### config.mk
export PLATFORM = asap7
export DESIGN_NAME = fifo_rd_ctrl
export DESIGN_NICKNAME = d
export VERILOG_FILES = /design/src/rtl/fifo_pkg.sv /design/src/rtl/fifo_skid_buf.sv /design/src/rtl/fifo_rd_ctrl.sv
export SDC_FILE = /design/constraint.sdc
export NUM_CORES = 1
export LEC_CHECK = 0
export ABC_AREA = 1
export BUFFER_PORTS_ARGS = -buffer_cell BUFx4_ASAP7_75t_R
export CAP_MARGIN = 20
export CELL_PAD_IN_SITES_DETAIL_PLACEMENT = 1
export CELL_PAD_IN_SITES_GLOBAL_PLACEMENT = 1
export CORE_MARGIN = 1
export CORE_UTILIZATION = 45
export CORNER = BC
export CTS_BUF_LIST = BUFx4_ASAP7_75t_R
export CTS_CLUSTER_DIAMETER = 50
export DETAILED_ROUTE_END_ITERATION = 10
export PLACE_DENSITY_LB_ADDON = 0.2
export SYNTH_ARGS = -nofsm -noshare
export SYNTH_HDL_FRONTEND = slang
export SYNTH_SLANG_ARGS = --single-unit
### constraint.sdc
# times in ps, capacitances in fF
create_clock -name clk -period 330 [get_ports clk]
set_input_delay 0 -clock clk [delete_from_list [all_inputs] [get_ports clk]]
set_output_delay 0 -clock clk [all_outputs]
set_load 0.5 [all_outputs]
### src/rtl/fifo_pkg.sv
// Shared types and gray-code helpers for the async FIFO read and write controllers.
package fifo_pkg;

  // Helpers work on a wide word; callers zero-extend in and truncate back to their pointer width.
  localparam int unsigned GRAY_MAX_W = 32;

  // Encoding equals the number of words held in the output stage.
  typedef enum logic [1:0] {
    S_EMPTY = 2'd0,
    S_ONE   = 2'd1,
    S_TWO   = 2'd2
  } skid_state_e;

  function automatic logic [GRAY_MAX_W-1:0] bin2gray(input logic [GRAY_MAX_W-1:0] b);
    return b ^ (b >> 1);
  endfunction

  function automatic logic [GRAY_MAX_W-1:0] gray2bin(input logic [GRAY_MAX_W-1:0] g);
    logic [GRAY_MAX_W-1:0] b;
    b[GRAY_MAX_W-1] = g[GRAY_MAX_W-1];
    for (int i = GRAY_MAX_W - 2; i >= 0; i--) begin
      b[i] = b[i+1] ^ g[i];
    end
    return b;
  endfunction

endpackage

### src/rtl/fifo_skid_buf.sv
// Two-entry first-word-fall-through output stage; head entry drives the stream.
module fifo_skid_buf
  import fifo_pkg::*;
#(
  parameter int unsigned DATA_WIDTH = 8
) (
  input  logic                  clk,
  input  logic                  reset_n,
  input  logic                  push,
  input  logic [DATA_WIDTH-1:0] data_in,
  input  logic                  pop,
  output logic                  valid,
  output logic [DATA_WIDTH-1:0] data,
  output logic [1:0]            cnt
);

  skid_state_e           state_q, state_d;
  logic [DATA_WIDTH-1:0] head_q, head_d;
  logic [DATA_WIDTH-1:0] tail_q, tail_d;
  logic                  pop_ok;

  always_comb begin
    state_d = state_q;
    head_d  = head_q;
    tail_d  = tail_q;
    pop_ok  = pop && (state_q != S_EMPTY);
    case (state_q)
      S_EMPTY: begin
        if (push) begin
          head_d  = data_in;
          state_d = S_ONE;
        end
      end
      S_ONE: begin
        if (push && pop_ok) begin
          head_d = data_in;
        end else if (push) begin
          tail_d  = data_in;
          state_d = S_TWO;
        end else if (pop_ok) begin
          state_d = S_EMPTY;
        end
      end
      S_TWO: begin
        // Parent never issues a read that could land here while full.
        if (pop_ok) begin
          head_d  = tail_q;
          state_d = S_ONE;
        end
      end
      default: state_d = S_EMPTY;
    endcase
  end

  always_ff @(posedge clk or negedge reset_n) begin
    if (!reset_n) begin
      state_q <= S_EMPTY;
      head_q  <= '0;
      tail_q  <= '0;
    end else begin
      state_q <= state_d;
      head_q  <= head_d;
      tail_q  <= tail_d;
    end
  end

  assign valid = (state_q != S_EMPTY);
  assign data  = head_q;
  assign cnt   = 2'(state_q);

endmodule

### src/rtl/fifo_rd_ctrl.sv
// Read-domain controller of the async FIFO: read pointer, RAM read issue, FWFT stream output.
// Optional FIFO_ALMOST_EMPTY_EN adds ALMOST_EMPTY_THRESH and o_almost_empty.
module fifo_rd_ctrl
  import fifo_pkg::*;
#(
  parameter int unsigned ADDR_WIDTH = 4,
  parameter int unsigned DATA_WIDTH = 8
`ifdef FIFO_ALMOST_EMPTY_EN
  ,
  parameter int unsigned ALMOST_EMPTY_THRESH = 2
`endif
) (
  input  logic                  clk,
  input  logic                  reset_n,
  input  logic [ADDR_WIDTH:0]   i_wr_ptr_gray,
  output logic [ADDR_WIDTH:0]   o_rd_ptr_gray,
  output logic                  o_mem_ren,
  output logic [ADDR_WIDTH-1:0] o_mem_raddr,
  input  logic [DATA_WIDTH-1:0] i_mem_rdata,
  output logic [DATA_WIDTH-1:0] o_m_data,
  output logic                  o_m_valid,
  input  logic                  i_m_ready,
  output logic                  o_empty,
  output logic [ADDR_WIDTH:0]   o_rd_count
`ifdef FIFO_ALMOST_EMPTY_EN
  ,
  output logic                  o_almost_empty
`endif
);

  localparam int unsigned PTR_W = ADDR_WIDTH + 1;

  logic [PTR_W-1:0] rd_bin_q, rd_bin_d;
  logic [PTR_W-1:0] rd_gray_q, rd_gray_d;
  logic [PTR_W-1:0] wr_bin_q, wr_bin_d;
  logic             inflight_q, inflight_d;
  logic             ptr_empty;
  logic             pop;
  logic             ren;
  logic [1:0]       stage_cnt;
  logic [2:0]       occupancy;

  fifo_skid_buf #(
    .DATA_WIDTH (DATA_WIDTH)
  ) u_skid (
    .clk     (clk),
    .reset_n (reset_n),
    .push    (inflight_q),
    .data_in (i_mem_rdata),
    .pop     (pop),
    .valid   (o_m_valid),
    .data    (o_m_data),
    .cnt     (stage_cnt)
  );

  // Read issue: keep staged + in-flight words at most two after this cycle's pop.
  always_comb begin
    wr_bin_d   = PTR_W'(gray2bin(GRAY_MAX_W'(i_wr_ptr_gray)));
    ptr_empty  = (wr_bin_q == rd_bin_q);
    pop        = o_m_valid && i_m_ready;
    occupancy  = 3'(stage_cnt) + 3'(inflight_q) - 3'(pop);
    ren        = !ptr_empty && (occupancy < 3'd2);
    rd_bin_d   = rd_bin_q;
    rd_gray_d  = rd_gray_q;
    inflight_d = ren;
    if (ren) begin
      rd_bin_d  = rd_bin_q + PTR_W'(1);
      rd_gray_d = PTR_W'(bin2gray(GRAY_MAX_W'(rd_bin_d)));
    end
  end

  always_ff @(posedge clk or negedge reset_n) begin
    if (!reset_n) begin
      rd_bin_q   <= '0;
      rd_gray_q  <= '0;
      wr_bin_q   <= '0;
      inflight_q <= 1'b0;
    end else begin
      rd_bin_q   <= rd_bin_d;
      rd_gray_q  <= rd_gray_d;
      wr_bin_q   <= wr_bin_d;
      inflight_q <= inflight_d;
    end
  end

  assign o_rd_ptr_gray = rd_gray_q;
  assign o_mem_ren     = ren;
  assign o_mem_raddr   = rd_bin_q[ADDR_WIDTH-1:0];
  assign o_empty       = !o_m_valid;
  // Words unread in RAM plus those already fetched but not yet consumed.
  assign o_rd_count    = (wr_bin_q - rd_bin_q) + PTR_W'(inflight_q) + PTR_W'(stage_cnt);

`ifdef FIFO_ALMOST_EMPTY_EN
  assign o_almost_empty = (32'(o_rd_count) <= ALMOST_EMPTY_THRESH);
`endif

endmodule

==> results.py, run 1 <==
metrics = {
    "outcome": {
        "outcome": "complete, no violations",
    },
    "drt": {
        "wl_m4_microns": 39,
        "wl_m2_microns": 222,
        "routed_wl_microns": 548,
        "wl_m3_microns": 267,
        "drcViolationCount": 0,
        "routedWlPerCell_microns": 1.43,
        "via_per_inst": 5.31,
        "vias": 2039,
        "antenna_left": 0,
        "drt_iter0_markers": 45,
        "first_pass_iters": 3,
    },
    "synth": {
        "yosys_register_bits": 33,
        "synth_cell_types": 27,
        "synthesis.area_sq_um": 30.8,
        "synth_seq_area_share_pct": 40.6,
        "synthCells": 221,
        "yosysWarnings": 1,
        "syn_area_per_cell_sq_um": 0.139,
    },
    "sta": {
        "drv_slew": 0,
        "fin_tns_setup_ps": 0,
        "min_period_ps": 303,
        "worst_pin_slew_ps": 110,
        "setup_viol": 0,
        "fin_worst_skew_ps": 2.25,
        "fin_crit_sh_pct": 91.8,
        "maxSlewHeadroom_pct": 65.6,
        "max_freq_mhz": 3300,
        "rsz0062_at_grt": "no",
        "hold_viol": 0,
    },
    "finish": {
        "stdcell_area_sq_um": 39.8,
        "regArea_sq_um": 12.5,
        "multiInputGateArea_sq_um": 15.3,
        "layout-drive-gt1-share_pct": 35.8,
        "nNetsFinal": 343,
        "diodes": 0,
        "fillers": 521,
        "utilization_pct": 59.9,
        "area_growth_pct": 29.4,
    },
    "worst_hold_path": {
        "hold_path_class": "in -> reg",
        "hold_depth": 4,
    },
    "grt": {
        "grt_pass1_vias": 2080,
        "grt_pass1_wl_microns": 943,
        "grt_max_degree": 34,
        "grt_overflow": 0,
        "grt_use_total_pct": 6.82,
    },
    "cts": {
        "tritoncts": "done",
        "cts_sinks": 33,
        "clk_pin_slew_ps": 16,
        "h-tree-depth": 2,
        "clkLatencyLatePin_ps": 40,
        "cts_root_buffer": "BUFx4",
        "numCtsBuffers": 5,
        "postCtsSetupBuffers": 0,
        "cts_max_path_buffers": 2,
    },
    "job": {
        "cap_violations": 0,
    },
    "critical_path": {
        "path_class": "reg -> out",
        "start_kind": "flop",
        "path_max_fanout": 7,
        "arrival_ps": 303,
        "reg2reg_depth": 6,
        "cp_data_required_time_ps": 330,
        "critPathCaptureType": "output pin",
    },
    "die": {
        "die_h_microns": 10.3,
        "dieArea_sq_um": 106,
        "core_area_sq_um": 66.5,
        "start_util_pct": 46.3,
        "die_w_microns": 10.3,
        "rows": 30,
        "ios": 41,
    },
    "power_and_ir_drop": {
        "ir_worst_vdd_mv": 5.08,
        "power-per-cell-area_nw_per_um2": 30400,
        "p_leak_uw": 0.0204,
    },
    "placed_design": {
        "port_buffers": 40,
        "gp_congestion": 0.540,
        "placed_area_sq_um": 36.7,
        "dpl.hpwl_microns": 413,
    },
}
registers in the layout, indices dropped and copies added, names as in the netlist:
name	cells
inflight_q	1
o_rd_ptr_gray	4
rd_bin_q	5
u_skid.cnt	2
u_skid.data	8
u_skid.tail_q	8
wr_bin_q	5
metrics by stage:
step | hold WS (ps) | std cells | setup slack (ps) | power (uW)
after global routing | 0.341 | 384 | 15.5 | 1260
after global placement | 8.13 | 343 | 76.4 | 1100
after CTS | 0.0839 | 384 | 25.2 | 1220
after floorplan | -16.9 | 253 | 114 | 939
final | 0.772 | 384 | 27.0 | 1210
after detailed placement | 8.36 | 343 | 71.6 | 1110
synthesized netlist by cell type:
master,n,area [sq um]
OA21x2,1,0.102
INVx1,29,1.27
AO21x1,25,2.19
NAND3x1,1,0.160
BUFx4f,2,0.233
AND2x4,1,0.146
OR2x2,1,0.0875
OA22x2,1,0.146
BUFx3,1,0.0875
XNOR2x2,6,0.962
AOI21x1,5,0.583
AO21x2,2,0.204
NOR2x1,35,3.06
INVx2,3,0.175
TIEHIx1,1,0.0437
XOR2x1,2,0.350
OAI21x1,6,0.700
DFFASRHQNx1,33,12.5
FAx1,4,0.816
AND3x1,1,0.0875
NAND2x1,33,2.89
INVx4,2,0.175
XOR2x2,13,2.08
BUFx6f,7,1.02
NOR2x2,2,0.292
NOR3x1,1,0.160
AND2x2,3,0.262
layer usage:
| layer | part of all wire, % | global-route usage (%) | vias to the layer above |
|---|---|---|---|
| M4 | 7.1 | 2.66 | 31 |
| M3 | 49 | 13.8 | 82 |
| M5 | 3.5 | 2.14 | 0 |
| M2 | 41 | 14.8 | 1104 |
| M1 | - | - | 822 |
| M7 | 0 | 0 | - |
| M6 | 0 | 0 | 0 |
cells in the final DEF, fill, tap and decap left out, types with 6 or more instances in the layout:
cell type and instances:
TIEHIx1 33, NOR2x1 35, AO21x1 25, NAND2x1 33, BUFx2 33, XNOR2x2 6, BUFx4 46, XOR2x2 13
INVx1 29, OAI21x1 6, DFFASRHQNx1 33
kinds of logic after synthesis:
family | count (synthesis) | synth area share [%]
other cells | 1 | 0.142
compound gates | 40 | 12.7
flops | 33 | 40.6
xor+xnor | 21 | 11.0
simple gates | 78 | 23.2
buf+inv | 44 | 9.61
fa+ha+maj | 4 | 2.65
cell type report:
cell class / instances / area share, %
inverter: 34 / 4.06
clock inverter: 2 / 0.329
tie: 33 / 3.62
timing repair buffer: 73 / 16.3
clock buffer: 6 / 1.54
sequential: 33 / 31.4
tap: 60 / 4.39
multi-input combinational: 143 / 38.4
where the power goes:
part / leakage [uW] / internal (uW) / total, uW / switching, uW
Combinational: 0.0160 / 437 / 780 / 343
Sequential: 0.00383 / 250 / 330 / 80.7
Clock: 0.000538 / 45.9 / 98.4 / 52.5
Total: 0.0204 / 733 / 1210 / 476
timing repair:
action / in CTS / in global routing
hold endpoints to repair: 55 / 0
gates resized for setup: 0 / 0
hold buffers: 33 / 0
critical path, cell delays in order, from the launching register on:
cell and delay (ps):
DFFASRHQNx1 72, INVx4 12, FAx1 60, FAx1 36
INVx1 15, FAx1 20, XNOR2x2 29, BUFx4 17
worst paths after layout:
| kind | startpoint | endpoint | slack, ps |
|---|---|---|---|
| max | u_skid.cnt[1]$_DFFE_PN0P_ | o_rd_count[3] | 27 |
| min | i_mem_rdata[3] | u_skid.tail_q[3]$_DFFE_PN0P_ | 0.8 |
| max reg2reg | u_skid.cnt[1]$_DFFE_PN0P_ | o_rd_ptr_gray[2]$_DFFE_PN0P_ | 140 |
| min reg2reg | o_rd_ptr_gray[0]$_DFFE_PN0P_ | o_rd_ptr_gray[0]$_DFFE_PN0P_ | 51 |
| max in group asynchronous | reset_n | o_rd_ptr_gray[1]$_DFFE_PN0P_ | 305 |
| min in group asynchronous | reset_n | rd_bin_q[2]$_DFFE_PN0P_ | 3 |
Power figures use the tool's default switching activity.
==> inputs of run 2 (changes only) <==
==> constraint.sdc (replaced) <==
# times in ps, capacitances in fF
create_clock -name clk -period 330 [get_ports clk]
set_input_delay 33 -clock clk [delete_from_list [all_inputs] [get_ports clk]]
set_output_delay 33 -clock clk [all_outputs]
set_load 0.5 [all_outputs]
==> results.py, run 2 (same netlist as run 1, synthesis figures left out) <==
metrics = {
    "outcome": {
        "outcome": "complete, no violations",
    },
    "grt": {
        "grt_max_degree": 34,
        "grt_pass1_vias": 1891,
        "grt_pass1_wl_microns": 878,
        "grt_use_total_pct": 6.35,
        "grt_overflow": 0,
    },
    "cts": {
        "cts_root_buffer": "BUFx4",
        "clkLatencyLatePin_ps": 40,
        "cts_sinks": 33,
        "clk_pin_slew_ps": 14,
        "numCtsBuffers": 5,
        "h-tree-depth": 2,
        "ctsResizeCount": 0,
        "tritoncts": "done",
        "cts_max_path_buffers": 2,
    },
    "die": {
        "ios": 41,
        "core_area_sq_um": 66.5,
        "die_h_microns": 10.3,
        "rows": 30,
        "dieArea_sq_um": 106,
        "start_util_pct": 46.3,
        "die_w_microns": 10.3,
    },
    "sta": {
        "rsz0062_at_grt": "no",
        "drv_slew": 0,
        "worst_pin_slew_ps": 106,
        "fin_tns_setup_ps": 0,
        "max_freq_mhz": 3200,
        "min_period_ps": 312,
        "maxSlewHeadroom_pct": 66.8,
        "hold_viol": 0,
        "setup_viol": 0,
        "fin_worst_skew_ps": 2.04,
        "fin_crit_sh_pct": 94.6,
    },
    "critical_path": {
        "crit_chain": "FAx1, FAx1, INVx1, FAx1, XNOR2x2, BUFx4",
        "start_kind": "flop",
        "path_max_fanout": 6,
        "crit_start": "rd_bin_q[1]$_DFFE_PN0P_",
        "path_class": "reg -> out",
        "cp_slowest_cell": "DFFASRHQNx1",
        "critPathCaptureType": "output pin",
        "cp_data_required_time_ps": 297,
        "slowest_delay_ps": 61,
        "rr_startpoint": "rd_bin_q[0]$_DFFE_PN0P_",
        "arrival_ps": 279,
        "worst_path_most_repeated_cell": "FAx1",
    },
    "drt": {
        "drcViolationCount": 0,
        "via_per_inst": 5.37,
        "vias": 1896,
        "drt_iter0_markers": 21,
        "routed_wl_microns": 505,
        "first_pass_iters": 2,
        "routedWlPerCell_microns": 1.43,
        "antenna_left": 0,
    },
    "placed_design": {
        "port_buffers": 40,
        "gp_congestion": 0.530,
        "dpl.hpwl_microns": 394,
    },
    "finish": {
        "diodes": 0,
        "mostFrequentLayoutCells": "BUFx4 (45), NOR2x1 (35), NAND2x1 (33), DFFASRHQNx1 (33), TIEHIx1 (33)",
        "area_growth_pct": 22.0,
        "layout-drive-gt1-share_pct": 29.0,
        "nNetsFinal": 314,
        "layout_commonest_cell": "BUFx4",
    },
    "power_and_ir_drop": {
        "ir_worst_vdd_mv": 5.39,
        "total_power_uw": 1190,
        "power-per-cell-area_nw_per_um2": 31700,
        "p_leak_uw": 0.0191,
    },
    "job": {
        "cap_violations": 0,
    },
    "worst_hold_path": {
        "min-delay-start": "i_wr_ptr_gray[0]",
        "hold_path_class": "in -> reg",
    },
}
run 2: changes by cell type in the layout (fill, tap and decap cells not counted), sizes merged:
cell	delta
INV	-1
BUF	-30
run 2: power by group:
group	switching [uW]	internal (uW)	total, uW
Sequential	73.9	250	324
Combinational	346	435	781
Clock	47.9	37.3	85.2
Total	467	723	1190
run 2: worst paths after layout:
kind / end / slack (ps) / cells past startpoint
max in group asynchronous: wr_bin_q[3]$_DFF_PN0_ / 298 / 2
min reg2reg: o_rd_ptr_gray[3]$_DFFE_PN0P_ / 50 / 3
min: wr_bin_q[0]$_DFF_PN0_ / 7 / 3
max reg2reg: o_rd_ptr_gray[2]$_DFFE_PN0P_ / 139 / 6
max: o_rd_count[3] / 18 / 6
min in group asynchronous: rd_bin_q[2]$_DFFE_PN0P_ / 9 / 2
run 2: metrics by stage:
step	cells	setup WS (ps)	cell area (sq um)	hold slack (ps)	utilization, %
3_3_place_gp	344	56.1	36.8	41.1	55.3
5_1_grt	353	7.58	37.6	5.85	56.5
4_1_cts	351	6.46	37.4	2.99	56.3
2_1_floorplan	253	81.5	32.2	16.1	-
3_5_place_dp	344	50.0	36.8	41.5	55.3
6_report	353	17.9	37.6	7.12	56.5
run 2: worst max-delay path, delay by kind of cell (launching register included):
family	cells	cell delay (ps)
xor gates and xnor gates	1	28
adders and majority gates	3	117
buffers and inverters	2	32
DFF	1	61
run 2: what timing repair did:
item,CTS,global route
endpoints found under the setup margin,0,1
hold buffers,1,1
hold endpoints to repair,1,1
setup buffers,0,1
run 2: area by class of cell:
class | count | area (sq um)
clock buffer | 5 | 0.510
clock inverter | 1 | 0.0583
fill | 488 | 28.9
inverter | 34 | 1.62
multi-input combinational | 143 | 15.3
sequential | 33 | 12.5
tap | 60 | 1.75
tie | 33 | 1.44
timing repair buffer | 44 | 4.40
run 2: layer usage:
layer  routed length [microns]  global-route usage, %  up-vias
M1                           -                      -      763
M2                         212                   14.7     1033
M3                         243                   12.0       73
M4                          31                   2.25       27
M5                          18                   2.18        0
M6                           0                      0        0
M7                           0                      0        -
